==> config.mk <==
export PLATFORM = asap7
export DESIGN_NAME = pep_bpip_batch_ctrl
export DESIGN_NICKNAME = d
export VERILOG_FILES = /design/src/rtl/pep_bpip_batch_ctrl.sv
export SDC_FILE = /design/constraint.sdc
export NUM_CORES = 1
export LEC_CHECK = 0
export BUFFER_PORTS_ARGS = -buffer_cell BUFx2_ASAP7_75t_R
export CORE_UTILIZATION = 58
export CORNER = BC
export DETAILED_ROUTE_END_ITERATION = 8
export PLACE_DENSITY = 0.83
export RECOVER_POWER = 100
export SLEW_MARGIN = 5
export SYNTH_ARGS = -nofsm -noshare
export SYNTH_HDL_FRONTEND = slang
export SYNTH_SLANG_ARGS = --single-unit
==> constraint.sdc <==
# times in ps, capacitances in fF
create_clock -name clk -period 520 [get_ports clk]
set_clock_uncertainty 10 [all_clocks]
set_input_delay 0 -clock clk [delete_from_list [all_inputs] [get_ports clk]]
set_output_delay 0 -clock clk [all_outputs]
set_load 5 [all_outputs]
==> src/rtl/pep_bpip_batch_ctrl.sv <==
// Batch launcher for the PEP pipeline.
// Counts accepted PBS commands and decides when to launch a batch: when the batch is full,
// when the fill timer expires, opportunistically, or immediately when batching is disabled.
// The frozen batch size and cause are handed to the sequencer over a valid/ready handshake.
module pep_bpip_batch_ctrl #(
  parameter int unsigned BATCH_PBS_NB  = 12,
  parameter int unsigned TIMEOUT_CNT_W = 32,
  parameter int unsigned CNT_W         = $clog2(BATCH_PBS_NB + 1)
) (
  input  logic                     clk,
  input  logic                     a_rst,
  input  logic                     use_bpip,
  input  logic                     use_bpip_opportunism,
  input  logic [TIMEOUT_CNT_W-1:0] bpip_timeout,
  input  logic                     in_pbs_vld,
  output logic                     in_pbs_rdy,
  input  logic                     batch_busy,
  output logic                     launch_vld,
  input  logic                     launch_rdy,
  output logic [CNT_W-1:0]         launch_nb,
  output logic [1:0]               launch_cause,
  output logic [CNT_W-1:0]         pending_cnt
);

  localparam logic [1:0] CauseFull    = 2'd0;
  localparam logic [1:0] CauseTimeout = 2'd1;
  localparam logic [1:0] CauseOpport  = 2'd2;
  localparam logic [1:0] CauseNoBpip  = 2'd3;

  localparam logic [CNT_W-1:0] PendingMax = CNT_W'(BATCH_PBS_NB);

  typedef enum logic [1:0] {StIdle, StFill, StLaunch} state_e;

  state_e                   state_q;
  logic [CNT_W-1:0]         pending_q;
  logic [TIMEOUT_CNT_W-1:0] timer_q;
  logic                     launch_vld_q;
  logic [CNT_W-1:0]         launch_nb_q;
  logic [1:0]               launch_cause_q;

  logic                     in_accept;
  logic [CNT_W-1:0]         pending_inc;
  logic [CNT_W-1:0]         pending_post;
  logic [TIMEOUT_CNT_W-1:0] timer_inc;
  logic                     is_full;
  logic                     is_timeout;
  logic                     go;
  logic [1:0]               cause_d;

  // Accept handshake, launch decision and cause priority.
  always_comb begin
    in_pbs_rdy   = (state_q != StLaunch) && (pending_q < PendingMax);
    in_accept    = in_pbs_vld && in_pbs_rdy;
    pending_inc  = pending_q + CNT_W'(1);
    pending_post = in_accept ? pending_inc : pending_q;
    // Timer saturates at all-ones so a long busy wait cannot wrap back below the timeout.
    timer_inc    = (timer_q == '1) ? timer_q : timer_q + TIMEOUT_CNT_W'(1);
    is_full      = (pending_q == PendingMax);
    is_timeout   = (timer_q >= bpip_timeout);
    go           = !batch_busy && (!use_bpip || is_full || is_timeout || use_bpip_opportunism);
    cause_d      = CauseOpport;
    if (!use_bpip) begin
      cause_d = CauseNoBpip;
    end else if (is_full) begin
      cause_d = CauseFull;
    end else if (is_timeout) begin
      cause_d = CauseTimeout;
    end
  end

  // Batch FSM with registered launch outputs.
  always_ff @(posedge clk or posedge a_rst) begin
    if (a_rst) begin
      state_q        <= StIdle;
      pending_q      <= '0;
      timer_q        <= '0;
      launch_vld_q   <= 1'b0;
      launch_nb_q    <= '0;
      launch_cause_q <= CauseFull;
    end else begin
      unique case (state_q)
        StIdle: begin
          timer_q <= '0;
          if (in_accept) begin
            pending_q <= pending_inc;
            state_q   <= StFill;
          end
        end
        StFill: begin
          timer_q   <= timer_inc;
          pending_q <= pending_post;
          if (go) begin
            // A command accepted in the launch cycle joins this batch.
            state_q        <= StLaunch;
            launch_vld_q   <= 1'b1;
            launch_nb_q    <= pending_post;
            launch_cause_q <= cause_d;
          end
        end
        StLaunch: begin
          // Request is held until the sequencer takes it, whatever batch_busy does.
          if (launch_rdy) begin
            state_q      <= StIdle;
            launch_vld_q <= 1'b0;
            pending_q    <= '0;
            timer_q      <= '0;
          end
        end
        default: begin
          state_q <= StIdle;
        end
      endcase
    end
  end

  assign launch_vld   = launch_vld_q;
  assign launch_nb    = launch_nb_q;
  assign launch_cause = launch_cause_q;
  assign pending_cnt  = pending_q;

endmodule

# --- Yosys cells after proc, flatten, opt, wreduce, memory -nomap -nowiden ---
# Index checks and enable logic that the tools add are counted.
classes:
  addsub: 2
  mul: 0
  div_mod_pow: 0
  n_lt_le_gt_ge: 2
  eq_ne: 9
  shifts: 0
  n_mux: 16
  bitwise: 0
  n_reduce_logical: 17
ops:
  columns: ["operator", "n"]
  rows:
  - ["$pmux W32 S3", 1]
  - ["$mux W32", 2]
  - ["$add A32 B1 Y32 const B", 1]
  - ["$eq A32 B32 Y1 const B", 1]
  - ["$ge A32 B32 Y1", 1]
  - ["$mux W2", 6]
  - ["$ne A2 B2 Y1 const B", 5]
  - ["$reduce_and A3 Y1", 3]
  - ["$mux W4", 2]
  - ["$pmux W4 S2", 1]
  - ["$pmux W2 S3", 1]
  - ["$add A4 B1 Y4 const B", 1]
  - ["$eq A4 B4 Y1 const B", 1]
  - ["$lt A4 B4 Y1 const B", 1]
  - ["$reduce_and A2 Y1", 2]
  - ["$logic_and A1 B1 Y1", 3]
  - ["$logic_or A1 B1 Y1", 3]
  - ["$reduce_bool A3 Y1", 1]
  - ["$eq A2 B1 Y1 const B", 1]
  - ["$eq A2 B2 Y1 const B", 1]
  - ["$logic_not A1 Y1", 2]
  - ["$logic_not A2 Y1", 1]
  - ["$mux W1", 2]
  - ["$pmux W1 S2", 1]
  - ["other kinds (2)", 2]
totals:
  register_bits: 45
  latchBits: 0
  ram_bits: 0
  romBits: 0
  out_inout_bits: 12
  wordCells: 52
  mem_count: 0

# --- Longest topological paths before layout ---
# Gate-level depths: netlist (run 1).
logic_depth:
  ltp_word: 7
  depth_mapped: 11

# --- Least setup slack after synthesis (run 1) ---
# Ideal clock, no wire load.
synth_path:
  kind: "register to register"
  start: "register timer_q[0]"
  end: "register timer_q[8]"
  arrival_time_ps: 278.4
  t_required_ps: 495.3
  setup_slack_ps: 216.8
  path_stages_with_launch: 12
  synth_period_minus_slack_ps: 303.2
  path_cell_list: "DFFASRHQNx1 > BUFx6f > OR4x2 > OR5x1 > BUFx3 > OR3x1 > BUFx6f > OR3x2 > NAND2x2 > BUFx3 > AO21x1 > OA21x2"
synth_via:
  elab_chain_len: 3
  word_cells_on_any_way: 6
  classes_between: "add/sub: 1; eq/ne: 2; mux: 2; reduce/logical: 1"
synth_lines:
  columns: ["element", "line_no", "text"]
  rows:
  - ["start: declaration", "36", "logic [TIMEOUT_CNT_W-1:0] timer_q;"]
  - ["start signal: assignment", "90", "timer_q <= timer_inc;"]
  - ["$add A32 B1 Y32 or $eq A32 B32 Y1 (tied branches)", "57", "timer_inc = (timer_q == '1) ? timer_q : timer_q + TIMEOUT_CNT_W'(1);"]
  - ["$mux W32 or $ne A2 B2 Y1 (tied branches)", null, null]
  - ["$pmux W32 S3 or $reduce_and A3 Y1 (tied branches)", null, null]
# Several ways; a longest one is shown, not always the timed one. The select of a mux whose other input is x is not followed.
# A chain may end at the register's enable or synchronous reset.

# --- Worst setup path in the final report (run 1) ---
layout_path:
  start: "register timer_q[0]"
  end: "register timer_q[22]"
# The elaborated chain is that of the path after synthesis.

==> results of run 1 <==
registers in the layout (all words and copies together) (netlist names):
name and count:
launch_cause 2, launch_nb 4, timer_q 32, launch_vld 1, state_q 2, pending_cnt 4
cell families (layout without fill, tap and decap cells):
logic type | after synthesis | in the layout | share of synthesized area
other cells | 1 | 45 | 0.000884
simple gates | 108 | 108 | 0.212
fa+ha+maj | 6 | 6 | 0.0159
flops | 45 | 45 | 0.345
compound gates | 123 | 123 | 0.277
buf+inv | 51 | 104 | 0.0686
xor+xnor | 25 | 25 | 0.0810
worst paths after layout:
kind,cells past startpoint,end,startpoint
worst max-delay path,7,timer_q[22],timer_q[0]
worst min-delay path,6,timer_q[31],launch_rdy
worst max register to register,7,timer_q[22],timer_q[0]
worst min register to register,1,launch_cause[1],launch_cause[1]
max in group asynchronous,6,timer_q[6],a_rst
min in group asynchronous,6,launch_nb[0],a_rst
per-layer routing:
layer | global-route usage | vias to the layer above | wire, µm
M6 | 0 | 0 | 0
M1 | - | 1422 | -
M5 | 0.0292 | 0 | 35
M7 | 0 | - | 0
M4 | 0.0252 | 39 | 100
M3 | 0.207 | 240 | 501
M2 | 0.188 | 2072 | 298
cell usage after synthesis (2+ instances only):
cell                     number
OR3x1_ASAP7_75t_R            19
OR5x1_ASAP7_75t_R             6
INVx1_ASAP7_75t_R            27
MAJx2_ASAP7_75t_R             6
BUFx2_ASAP7_75t_R            16
AO21x1_ASAP7_75t_R           37
AND5x1_ASAP7_75t_R            2
AND3x1_ASAP7_75t_R            2
OR3x2_ASAP7_75t_R             4
OR3x4_ASAP7_75t_R             2
AOI211x1_ASAP7_75t_R          5
XNOR2x2_ASAP7_75t_R          24
OR4x1_ASAP7_75t_R            13
AOI22x1_ASAP7_75t_R           2
BUFx3_ASAP7_75t_R             4
OA211x2_ASAP7_75t_R           5
AO32x1_ASAP7_75t_R            5
AO22x1_ASAP7_75t_R            2
DFFASRHQNx1_ASAP7_75t_R      45
OAI22x1_ASAP7_75t_R           2
NAND3x1_ASAP7_75t_R           2
AOI21x1_ASAP7_75t_R           6
NAND2x1_ASAP7_75t_R           8
AND2x2_ASAP7_75t_R           11
NAND2x2_ASAP7_75t_R           2
OAI21x1_ASAP7_75t_R          25
OA22x2_ASAP7_75t_R            7
OR2x2_ASAP7_75t_R            17
OR4x2_ASAP7_75t_R             2
BUFx6f_ASAP7_75t_R            3
OA21x2_ASAP7_75t_R           25
NOR2x1_ASAP7_75t_R           14
critical path, delay by kind of cell, from the launching register on:
| kind | cells | cell delay [ps] |
|---|---|---|
| compound gates | 1 | 45 |
| flops | 1 | 65 |
| simple gates | 6 | 263 |
area by class of cell:
type                       instances  area, µm²  area share
clock inverter                     3      0.262     0.00463
multi-input combinational        262       28.9       0.509
timing repair buffer              69       5.03      0.0888
clock buffer                       5      0.365     0.00644
tap                               66       1.92      0.0340
tie                               45       1.97      0.0347
sequential                        45       17.1       0.301
inverter                          27       1.18      0.0208
per-stage QoR:
step           power, W   util  instance area (µm²)  instances  worst slack [ps]
2_1_floorplan  0.000400      -                 51.4        403               217
3_3_place_gp   0.000420  0.671                 54.9        496               179
3_5_place_dp   0.000424  0.671                 54.9        496               174
4_1_cts        0.000491  0.694                 56.8        522               172
5_1_grt        0.000509  0.693                 56.6        522               118
6_report       0.000492  0.693                 56.6        522               126
power by group:
part / internal, W / leakage, nW / switching (W)
Combinational: 0.000118 / 25.2 / 0.000154
Sequential: 0.000124 / 4.75 / 0.0000320
Clock: 0.0000172 / 0.413 / 0.0000472
Total: 0.000259 / 30.3 / 0.000233
==> impl_metrics.prom, run 1 <==
# TYPE chip_impl_metric gauge
chip_impl_metric{name="slew_headroom",unit=""} 0.427
chip_impl_metric{name="grt_pass1_wl",unit="µm"} 1540
chip_impl_metric{name="cp_slowest_stage_delay",unit="ps"} 80
chip_impl_info{name="layout.cells.most_common_list",value="BUFx2_ASAP7_75t_R, DFFASRHQNx1_ASAP7_75t_R, TIEHIx1_ASAP7_75t_R"} 1
chip_impl_info{name="synth_top_cell_by_area",value="DFFASRHQNx1_ASAP7_75t_R"} 1
chip_impl_metric{name="power-per-cell-area",unit="mW/mm²"} 8690
chip_impl_metric{name="tritoncts.num_buffers",unit=""} 5
chip_impl_metric{name="timing.critical_path.required",unit="ps"} 554
chip_impl_info{name="critical_path.cell_chain",value="OR4x1 -> OR5x1 -> OR3x1 -> OR3x1 -> NAND2x1 -> OA211x2 -> NOR2x2"} 1
chip_impl_metric{name="ys_seq_area_frac",unit=""} 0.345
chip_impl_metric{name="synth_seq_cells",unit=""} 45
chip_impl_metric{name="cts.sink_count",unit=""} 45
chip_impl_metric{name="detail_route.iter0.violations",unit=""} 141
chip_impl_metric{name="finalSetupViolations",unit=""} 0
chip_impl_metric{name="detailedPlacementHpwl",unit="µm"} 693
chip_impl_info{name="tritoncts",value="built"} 1
chip_impl_info{name="critPathSlowestCell",value="NAND2x1_ASAP7_75t_R"} 1
chip_impl_metric{name="fin_crit_sh",unit=""} 0.758
chip_impl_metric{name="cp_data_arrival_time",unit="ps"} 428
chip_impl_metric{name="synth.top_cell.area_share",unit=""} 0.345
chip_impl_metric{name="gp_congestion",unit=""} 0.545
chip_impl_metric{name="ys_types",unit=""} 41
chip_impl_metric{name="worstMarginPinSlew",unit="ps"} 183
chip_impl_info{name="clk_root_buffer_cell",value="BUFx2_ASAP7_75t_R"} 1
chip_impl_metric{name="grt_util_all_layers",unit=""} 0.0927
chip_impl_metric{name="detail_route.wl_per_cell",unit="µm"} 1.79
chip_impl_metric{name="chipWidth",unit="µm"} 11.2
chip_impl_info{name="final_common_cell",value="BUFx2_ASAP7_75t_R"} 1
chip_impl_metric{name="max-clock-path-buffers",unit=""} 2
chip_impl_metric{name="vias_in_the_first_global_route",unit=""} 3601
chip_impl_metric{name="post_syn_area_per_cell",unit="µm²"} 0.138
chip_impl_metric{name="buffer_ports.inserted",unit=""} 50
chip_impl_metric{name="total_leakage_power",unit="nW"} 30.3
chip_impl_metric{name="cell_area_after_technology_mapping",unit="µm²"} 49.5
chip_impl_metric{name="grt_max_degree",unit=""} 46
chip_impl_metric{name="num_antenna_cells",unit=""} 0
chip_impl_metric{name="postSynth.asyncResetShare",unit=""} 1.00
chip_impl_metric{name="io_pins",unit=""} 51
chip_impl_metric{name="placement_rows",unit=""} 33
chip_impl_metric{name="via_count_normalized_by_instance_count",unit=""} 7.23
chip_impl_metric{name="die-height",unit="µm"} 11.2
chip_impl_metric{name="final_antenna_net_count",unit=""} 0
chip_impl_metric{name="ctsHoldBuffers",unit=""} 18
chip_impl_metric{name="total_of_max_cap_violations",unit=""} 0
chip_impl_info{name="dominantRegCellSynth",value="DFFASRHQNx1_ASAP7_75t_R"} 1
chip_impl_metric{name="insertion_delay",unit="ps"} 43
chip_impl_metric{name="power.ir.vdd_worst",unit="µV"} 4080
chip_impl_metric{name="core_area",unit="µm²"} 81.8
chip_impl_info{name="crit_path_frequent_cell",value="OR3x1_ASAP7_75t_R"} 1
chip_impl_metric{name="max_clock_freq",unit="GHz"} 2.54
chip_impl_metric{name="fin_worst_hold_slack",unit="ps"} 2.22
chip_impl_metric{name="drt_first_pass_iters",unit=""} 2
chip_impl_info{name="synthTopCellsByArea",value="DFFASRHQNx1_ASAP7_75t_R, XNOR2x2_ASAP7_75t_R, AO21x1_ASAP7_75t_R"} 1
chip_impl_metric{name="timing.critical_path.fanout_max",unit=""} 24
chip_impl_metric{name="h-tree-depth",unit=""} 2
chip_impl_metric{name="route.final.wire_length",unit="µm"} 935
chip_impl_metric{name="clock_pin_slew_worst_setup_and_hold_paths",unit="ps"} 33
chip_impl_metric{name="proportion_of_layout_cells_with_a_drive_suffix_above_1",unit=""} 0.404
chip_impl_metric{name="postCtsSetupRepairBufs",unit=""} 0
chip_impl_metric{name="finalHoldViolCount",unit=""} 0
chip_impl_info{name="rsz0062_at_grt",value="false"} 1
chip_impl_metric{name="drc",unit=""} 0
chip_impl_info{name="run_status",value="complete, no violations"} 1
chip_impl_info{name="cp-start-kind",value="flip-flop"} 1
chip_impl_metric{name="post-route-min-period",unit="ps"} 394
chip_impl_info{name="setup_cp_type",value="flip-flop to flip-flop"} 1
chip_impl_info{name="timing.critical_path.to_type",value="flip-flop"} 1
chip_impl_metric{name="grt_overflow",unit=""} 0
chip_impl_info{name="worst_hold_path_type",value="primary input to flip-flop"} 1
chip_impl_metric{name="fill_count",unit=""} 466
chip_impl_metric{name="floorplan.initialDensity",unit=""} 0.605
chip_impl_metric{name="setup_total_negative_slack",unit="ps"} 0
chip_impl_metric{name="rrSetupSlack",unit="ps"} 126
chip_impl_metric{name="design.final.nets",unit=""} 494
chip_impl_metric{name="yosysWarningCount",unit=""} 1
chip_impl_metric{name="report.final.slew_viol_count",unit=""} 0
chip_impl_metric{name="layout-area-overhead-vs-synth",unit="%"} 14.4
chip_impl_metric{name="postCtsResizedCells",unit=""} 0
chip_impl_metric{name="dieArea",unit="µm²"} 126
chip_impl_metric{name="vias",unit=""} 3773
chip_impl_metric{name="syn_inst",unit=""} 359
Power figures use the tool's default switching activity.
==> run 2, diff against run 1 <==
--- a/config.mk
+++ b/config.mk
@@ -6,10 +6,10 @@
 export NUM_CORES = 1
 export LEC_CHECK = 0
 export BUFFER_PORTS_ARGS = -buffer_cell BUFx2_ASAP7_75t_R
-export CORE_UTILIZATION = 58
+export CORE_UTILIZATION = 53
 export CORNER = BC
 export DETAILED_ROUTE_END_ITERATION = 8
-export PLACE_DENSITY = 0.83
+export PLACE_DENSITY = 0.81
 export RECOVER_POWER = 100
 export SLEW_MARGIN = 5
 export SYNTH_ARGS = -nofsm -noshare
==> constraint.sdc (replaced) <==
# times in ps, capacitances in fF
create_clock -name clk -period 350 [get_ports clk]
set_clock_uncertainty 10 [all_clocks]
set_input_delay 0 -clock clk [delete_from_list [all_inputs] [get_ports clk]]
set_output_delay 0 -clock clk [all_outputs]
set_load 5 [all_outputs]
==> run 2 against run 1 <==
  * Sequential cell count unchanged
  * Register-to-register slack worse by 100 ps
  * First-iteration DRC count down 39%
  * Clock power up 57%
  * Final area up 0.82%
  * Utilization down 6.4 points
  * Largest power group unchanged
  * Maximum frequency up 22%
  * Global-route usage down 0.90 points
  * Non-clock buffer count up 3
  * Highest routed layer unchanged
==> impl_metrics.prom, run 2 (synthesis gave the netlist of run 1 again) <==
# TYPE chip_impl_metric gauge
chip_impl_metric{name="power-per-cell-area",unit="mW/mm²"} 12900
chip_impl_metric{name="netSwitchingFraction",unit=""} 0.460
chip_impl_metric{name="power_frac_seq",unit=""} 0.314
chip_impl_metric{name="clock_pin_slew_worst_setup_and_hold_paths",unit="ps"} 29
chip_impl_metric{name="worstMarginPinSlew",unit="ps"} 147
chip_impl_metric{name="drt_first_pass_iters",unit=""} 3
chip_impl_info{name="tritoncts",value="built"} 1
chip_impl_metric{name="grt.m2_usage",unit=""} 0.190
chip_impl_info{name="critPathSlowestCell",value="DFFASRHQNx1_ASAP7_75t_R"} 1
chip_impl_metric{name="drc",unit=""} 0
chip_impl_metric{name="dp.cells",unit=""} 506
chip_impl_metric{name="max_clock_freq",unit="GHz"} 3.09
chip_impl_metric{name="route.final.wire_length",unit="µm"} 923
chip_impl_metric{name="detail_route.wl_per_cell",unit="µm"} 1.74
chip_impl_metric{name="gp_congestion",unit=""} 0.549
chip_impl_metric{name="proportion_of_layout_cells_with_a_drive_suffix_above_1",unit=""} 0.410
chip_impl_metric{name="vias",unit=""} 3666
chip_impl_info{name="cp-start-kind",value="flip-flop"} 1
chip_impl_metric{name="detail_route.iter0.violations",unit=""} 86
chip_impl_metric{name="share_comb_of_total_power",unit=""} 0.549
chip_impl_metric{name="dieArea",unit="µm²"} 136
chip_impl_metric{name="netSwitchingPower",unit="W"} 0.000340
chip_impl_metric{name="final-instance-count-excl-fill",unit=""} 529
chip_impl_metric{name="finalPower",unit="W"} 0.000739
chip_impl_info{name="run_status",value="complete, no violations"} 1
chip_impl_metric{name="vias_in_the_first_global_route",unit=""} 3479
chip_impl_metric{name="timing.critical_path.fanout_max",unit=""} 16
chip_impl_info{name="timing.critical_path.max_delay_family",value="simple AND/OR/NAND/NOR gates"} 1
chip_impl_metric{name="tritoncts.num_buffers",unit=""} 5
chip_impl_metric{name="layout-area-overhead-vs-synth",unit="%"} 15.4
chip_impl_metric{name="clkPwrFrac",unit=""} 0.137
chip_impl_metric{name="core_area",unit="µm²"} 90.8
chip_impl_metric{name="final_antenna_net_count",unit=""} 0
chip_impl_metric{name="h-tree-depth",unit=""} 2
chip_impl_metric{name="internal-power",unit="W"} 0.000399
chip_impl_metric{name="via_count_normalized_by_instance_count",unit=""} 6.93
chip_impl_metric{name="slew_headroom",unit=""} 0.542
chip_impl_metric{name="final_util",unit=""} 0.629
chip_impl_info{name="worst_hold_path_type",value="primary input to flip-flop"} 1
chip_impl_metric{name="finalSetupViolations",unit=""} 0
chip_impl_metric{name="grt_util_all_layers",unit=""} 0.0838
chip_impl_info{name="largest_register",value="timer_q"} 1
chip_impl_metric{name="num_antenna_cells",unit=""} 0
chip_impl_metric{name="detailedPlacementHpwl",unit="µm"} 699
chip_impl_metric{name="placement_rows",unit=""} 35
chip_impl_metric{name="fill_count",unit=""} 513
chip_impl_info{name="critical_path.cell_chain",value="OR4x1 -> OR5x1 -> OR3x1 -> OR3x2 -> NAND2x1 -> BUFx3 -> OAI21x1 -> OA21x2"} 1
chip_impl_metric{name="cts.sink_count",unit=""} 45
chip_impl_info{name="rsz0062_at_grt",value="false"} 1
chip_impl_info{name="setup_cp_type",value="flip-flop to flip-flop"} 1
chip_impl_metric{name="finalHoldViolCount",unit=""} 0
chip_impl_metric{name="die-height",unit="µm"} 11.7
chip_impl_metric{name="gr-usage-m3",unit=""} 0.181
chip_impl_metric{name="io_pins",unit=""} 51
chip_impl_metric{name="design.final.nets",unit=""} 497
chip_impl_info{name="final_common_cell",value="BUFx2_ASAP7_75t_R"} 1
chip_impl_metric{name="critPathBufInv",unit=""} 1
chip_impl_metric{name="postCtsResizedCells",unit=""} 0
chip_impl_info{name="layout.cells.most_common_list",value="BUFx2_ASAP7_75t_R, DFFASRHQNx1_ASAP7_75t_R, TIEHIx1_ASAP7_75t_R"} 1
chip_impl_metric{name="fin_crit_sh",unit=""} 0.925
chip_impl_metric{name="grt_max_degree",unit=""} 46
chip_impl_metric{name="grt_pass1_wl",unit="µm"} 1540
chip_impl_info{name="timing.critical_path.to_type",value="flip-flop"} 1
chip_impl_metric{name="max-clock-path-buffers",unit=""} 2
chip_impl_info{name="grt-busiest-layer",value="M2"} 1
chip_impl_metric{name="insertion_delay",unit="ps"} 42
chip_impl_metric{name="setup_total_negative_slack",unit="ps"} 0
chip_impl_metric{name="total_of_max_cap_violations",unit=""} 0
chip_impl_info{name="clk_root_buffer_cell",value="BUFx2_ASAP7_75t_R"} 1
chip_impl_metric{name="buffer_ports.inserted",unit=""} 50
chip_impl_metric{name="cp_data_arrival_time",unit="ps"} 353
chip_impl_metric{name="floorplan.initialDensity",unit=""} 0.545
chip_impl_metric{name="gr-usage-m4",unit=""} 0.0180
chip_impl_metric{name="cp_slowest_stage_delay",unit="ps"} 64
chip_impl_metric{name="report.final.slew_viol_count",unit=""} 0
chip_impl_metric{name="power.ir.vdd_worst",unit="µV"} 5080
chip_impl_metric{name="timing.critical_path.required",unit="ps"} 379
chip_impl_metric{name="post-route-min-period",unit="ps"} 324
chip_impl_metric{name="grt_overflow",unit=""} 0
chip_impl_metric{name="max_ffs_per_register",unit=""} 32
chip_impl_metric{name="chipWidth",unit="µm"} 11.7
chip_impl_metric{name="total_leakage_power",unit="nW"} 31.1
-- run 2: stage by stage --
step / worst slack [ps] / cell area, µm² / hold WS (ps)
2_1_floorplan: 46.8 / 51.4 / -5.44
3_3_place_gp: 52.6 / 55.5 / 10.9
3_5_place_dp: 50.1 / 55.5 / 10.9
4_1_cts: 36.9 / 57.3 / 1.22
5_1_grt: 15.4 / 57.1 / 2.28
6_report: 26.2 / 57.1 / 2.76
-- run 2: layout make-up --
| type | instances | area, µm² | area share |
|---|---|---|---|
| Clock inverter | 1 | 0.0729 | 0.00128 |
| Inverter | 27 | 1.18 | 0.0207 |
| Timing Repair Buffer | 72 | 5.31 | 0.0929 |
| Tie cell | 45 | 1.97 | 0.0345 |
| Sequential cell | 45 | 17.1 | 0.299 |
| Clock buffer | 7 | 0.612 | 0.0107 |
| Tap cell | 70 | 2.04 | 0.0357 |
| Multi-Input combinational cell | 262 | 28.9 | 0.505 |
-- run 2: repair_timing --
action | in CTS | in global routing
hold endpoints to repair | 59 | 0
hold buffers | 15 | 0
setup buffers | 0 | 0
-- run 2: final timing paths --
| path | from | endpoint | slack (ps) | cells past startpoint |
|---|---|---|---|---|
| setup / recovery | timer_q[0] | timer_q[9] | 26 | 8 |
| min in group asynchronous | a_rst | launch_cause[0] | 14 | 5 |
| hold reg to reg | launch_cause[1] | launch_cause[1] | 28 | 1 |
| max in group asynchronous | a_rst | timer_q[26] | 286 | 5 |
| setup reg to reg | timer_q[0] | timer_q[9] | 26 | 8 |
| hold / removal | use_bpip | launch_cause[1] | 3 | 7 |
-- run 2: tightest hold or removal path: stages --
cell and delay [ps]:
BUFx2_ASAP7_75t_R 10, BUFx2_ASAP7_75t_R 12, BUFx2_ASAP7_75t_R 12, INVx1_ASAP7_75t_R 5
BUFx2_ASAP7_75t_R 14, NOR2x1_ASAP7_75t_R 8, AOI22x1_ASAP7_75t_R 7
-- run 2: power by group through the flow --
stage	logic (W)	registers, W	clock network, W
4_1_cts	0.000405	0.000232	0.000102
2_1_floorplan	0.000372	0.000222	0
3_5_place_dp	0.000398	0.000236	0
6_report	0.000406	0.000232	0.000101
5_1_grt	0.000421	0.000236	0.000107
3_3_place_gp	0.000394	0.000236	0
-- run 2: layer usage --
| metal | wire [µm] | up-vias |
|---|---|---|
| M4 | 86 | 30 |
| M7 | 0 | - |
| M6 | 0 | 0 |
| M2 | 335 | 2014 |
| M3 | 481 | 194 |
| M1 | - | 1428 |
| M5 | 19 | 0 |
==> run 3, diff against run 2 <==
==> constraint.sdc (replaced) <==
# times in ps, capacitances in fF
create_clock -name clk -period 350 [get_ports clk]
set_clock_uncertainty 10 [all_clocks]
set_input_delay 70 -clock clk [delete_from_list [all_inputs] [get_ports clk]]
set_output_delay 70 -clock clk [all_outputs]
set_load 5 [all_outputs]
==> run 3 against run 2 <==
  * Worst hold slack better by 26 ps
  * Total power is 0.20% lower
  * Sequential share of layout area is 0.54 points higher
  * Critical path type unchanged
  * Largest power group unchanged
==> impl_metrics.prom, run 3 (synthesis gave the netlist of run 1 again) <==
# TYPE chip_impl_metric gauge
chip_impl_info{name="final_common_cell",value="BUFx2_ASAP7_75t_R"} 1
chip_impl_metric{name="ctsHoldBuffers",unit=""} 0
chip_impl_metric{name="vias_in_the_first_global_route",unit=""} 3440
chip_impl_metric{name="drt_first_pass_iters",unit=""} 4
chip_impl_metric{name="clock_pin_slew_worst_setup_and_hold_paths",unit="ps"} 30
chip_impl_info{name="hold_path_startpoint",value="launch_cause[0]"} 1
chip_impl_metric{name="finalSetupViolations",unit=""} 0
chip_impl_metric{name="final_antenna_net_count",unit=""} 0
chip_impl_metric{name="layout-area-overhead-vs-synth",unit="%"} 13.3
chip_impl_metric{name="num_antenna_cells",unit=""} 0
chip_impl_metric{name="max_ffs_per_register",unit=""} 32
chip_impl_metric{name="detailedPlacementHpwl",unit="µm"} 725
chip_impl_metric{name="finalHoldViolCount",unit=""} 0
chip_impl_metric{name="h-tree-depth",unit=""} 2
chip_impl_metric{name="rrSetupSlack",unit="ps"} 30
chip_impl_metric{name="worstMarginPinSlew",unit="ps"} 106
chip_impl_metric{name="design_area",unit="µm²"} 56.1
chip_impl_metric{name="chipWidth",unit="µm"} 11.7
chip_impl_metric{name="grt.m2_usage",unit=""} 0.179
chip_impl_metric{name="core_area",unit="µm²"} 90.8
chip_impl_metric{name="netSwitchingFraction",unit=""} 0.465
chip_impl_info{name="setup_cp_type",value="flip-flop to flip-flop"} 1
chip_impl_metric{name="netSwitchingPower",unit="W"} 0.000343
chip_impl_metric{name="grt_overflow",unit=""} 0
chip_impl_metric{name="gr-usage-m3",unit=""} 0.189
chip_impl_metric{name="setup_total_negative_slack",unit="ps"} 0
chip_impl_info{name="tritoncts",value="built"} 1
chip_impl_info{name="layout.cells.most_common_list",value="BUFx2_ASAP7_75t_R, DFFASRHQNx1_ASAP7_75t_R, TIEHIx1_ASAP7_75t_R"} 1
chip_impl_info{name="worstReg2RegEnd",value="timer_q[17]"} 1
chip_impl_metric{name="dieArea",unit="µm²"} 136
chip_impl_metric{name="detail_route.iter0.violations",unit=""} 89
chip_impl_metric{name="proportion_of_layout_cells_with_a_drive_suffix_above_1",unit=""} 0.392
chip_impl_metric{name="die-height",unit="µm"} 11.7
chip_impl_metric{name="gp_congestion",unit=""} 0.551
chip_impl_metric{name="cp_data_arrival_time",unit="ps"} 347
chip_impl_info{name="critical_path.cell_chain",value="OR4x1 -> OR5x1 -> OR3x1 -> OR3x1 -> NAND2x2 -> BUFx2 -> OR3x1 -> AOI21x1"} 1
chip_impl_metric{name="timing.critical_path.fanout_max",unit=""} 17
chip_impl_info{name="cp-start-kind",value="flip-flop"} 1
chip_impl_metric{name="route.final.wire_length",unit="µm"} 938
chip_impl_metric{name="power-per-cell-area",unit="mW/mm²"} 13200
chip_impl_metric{name="grt_max_degree",unit=""} 30
chip_impl_metric{name="grt_util_all_layers",unit=""} 0.0850
chip_impl_metric{name="worstHoldPathCells",unit=""} 1
chip_impl_metric{name="placement.cell_area",unit="µm²"} 55.6
chip_impl_metric{name="worst_r2r_path_depth",unit=""} 8
chip_impl_metric{name="max-clock-path-buffers",unit=""} 2
chip_impl_metric{name="buffer_ports.inserted",unit=""} 50
chip_impl_metric{name="power_frac_seq",unit=""} 0.312
chip_impl_metric{name="postCtsResizedCells",unit=""} 0
chip_impl_metric{name="design.final.nets",unit=""} 482
chip_impl_metric{name="fill_count",unit=""} 491
chip_impl_metric{name="power.ir.vdd_worst",unit="µV"} 4260
chip_impl_metric{name="io_pins",unit=""} 51
chip_impl_metric{name="report.final.slew_viol_count",unit=""} 0
chip_impl_info{name="worst_hold_path_type",value="flip-flop to flip-flop"} 1
chip_impl_metric{name="gr-usage-m4",unit=""} 0.0225
chip_impl_metric{name="drc",unit=""} 0
chip_impl_metric{name="insertion_delay",unit="ps"} 42
chip_impl_info{name="timing.critical_path.max_delay_family",value="simple AND/OR/NAND/NOR gates"} 1
chip_impl_metric{name="via_count_normalized_by_instance_count",unit=""} 6.98
chip_impl_metric{name="placement_rows",unit=""} 35
chip_impl_metric{name="postCtsSetupRepairBufs",unit=""} 0
chip_impl_metric{name="cp_slowest_stage_delay",unit="ps"} 63
chip_impl_metric{name="fin_crit_sh",unit=""} 0.914
chip_impl_metric{name="vias",unit=""} 3587
chip_impl_info{name="run_status",value="complete, no violations"} 1
chip_impl_metric{name="floorplan.initialDensity",unit=""} 0.545
chip_impl_metric{name="detail_route.wl_per_cell",unit="µm"} 1.82
chip_impl_metric{name="total_leakage_power",unit="nW"} 30.3
chip_impl_metric{name="cts.sink_count",unit=""} 45
chip_impl_metric{name="post-route-min-period",unit="ps"} 320
chip_impl_info{name="timing.critical_path.to_type",value="flip-flop"} 1
chip_impl_metric{name="internal-power",unit="W"} 0.000394
chip_impl_metric{name="clkPwrFrac",unit=""} 0.136
chip_impl_metric{name="max_clock_freq",unit="GHz"} 3.13
chip_impl_info{name="crit_path_frequent_cell",value="OR3x1_ASAP7_75t_R"} 1
chip_impl_metric{name="tritoncts.num_buffers",unit=""} 5
chip_impl_info{name="worst_hold_path.endpoint",value="launch_cause[0]"} 1
chip_impl_info{name="grt-busiest-layer",value="M3"} 1
chip_impl_metric{name="grt_pass1_wl",unit="µm"} 1530
chip_impl_info{name="largest_register",value="timer_q"} 1
chip_impl_metric{name="timing.critical_path.required",unit="ps"} 377
chip_impl_metric{name="critPathBufInv",unit=""} 1
chip_impl_info{name="clk_root_buffer_cell",value="BUFx2_ASAP7_75t_R"} 1
chip_impl_info{name="critPathSlowestCell",value="DFFASRHQNx1_ASAP7_75t_R"} 1
chip_impl_metric{name="total_of_max_cap_violations",unit=""} 0
chip_impl_info{name="critical_path.reg2reg.startpoint",value="timer_q[1]"} 1
chip_impl_metric{name="share_comb_of_total_power",unit=""} 0.553
chip_impl_info{name="rsz0062_at_grt",value="false"} 1
chip_impl_metric{name="slew_headroom",unit=""} 0.670
[run 3: worst max path at each step]
stage                     start           to  cells after the start
3_5_place_dp   bpip_timeout[31]   state_q[1]                      8
6_report             timer_q[1]  timer_q[17]                      8
3_3_place_gp   bpip_timeout[31]   state_q[1]                      8
2_1_floorplan        timer_q[0]   timer_q[8]                     11
4_1_cts              timer_q[1]  timer_q[23]                      8
5_1_grt              timer_q[1]  timer_q[17]                      8
[run 3: cell type report]
type / count / area (µm²) / share of cell area
clock buffers: 7 / 0.612 / 0.0109
clock inverters: 1 / 0.0729 / 0.00130
inverters: 27 / 1.18 / 0.0211
multi-input cells: 262 / 29.0 / 0.517
flip-flops and latches: 45 / 17.1 / 0.304
well taps: 70 / 2.04 / 0.0364
tie cells: 45 / 1.97 / 0.0351
repair buffers: 57 / 4.18 / 0.0746
[run 3: through the flow]
stage | cells | setup slack [ps] | hold slack [ps] | power [W] | utilization
CTS | 514 | 45.2 | 28.5 | 0.000743 | 0.619
finish | 514 | 30.0 | 28.4 | 0.000738 | 0.617
global route | 514 | 19.6 | 29.0 | 0.000763 | 0.617
detailed placement | 506 | 36.5 | 28.7 | 0.000646 | 0.612
floorplan | 403 | 46.8 | 27.2 | 0.000595 | -
global placement | 506 | 39.4 | 28.3 | 0.000638 | 0.612
[run 3: layer usage]
layer  routed length [µm]  vias to the layer above
M3                    499                      172
M6                      0                        0
M4                     85                       25
M5                     26                        0
M1                      -                     1398
M7                      0                        -
M2                    326                     1992
[run 3: power groups by stage]
| stage | sequential [W] | combinational (W) | clock, W |
|---|---|---|---|
| floorplan | 0.000222 | 0.000372 | 0 |
| global placement | 0.000234 | 0.000405 | 0 |
| detailed placement | 0.000235 | 0.000411 | 0 |
| CTS | 0.000230 | 0.000412 | 0.000101 |
| global route | 0.000234 | 0.000424 | 0.000106 |
| finish | 0.000230 | 0.000408 | 0.000100 |
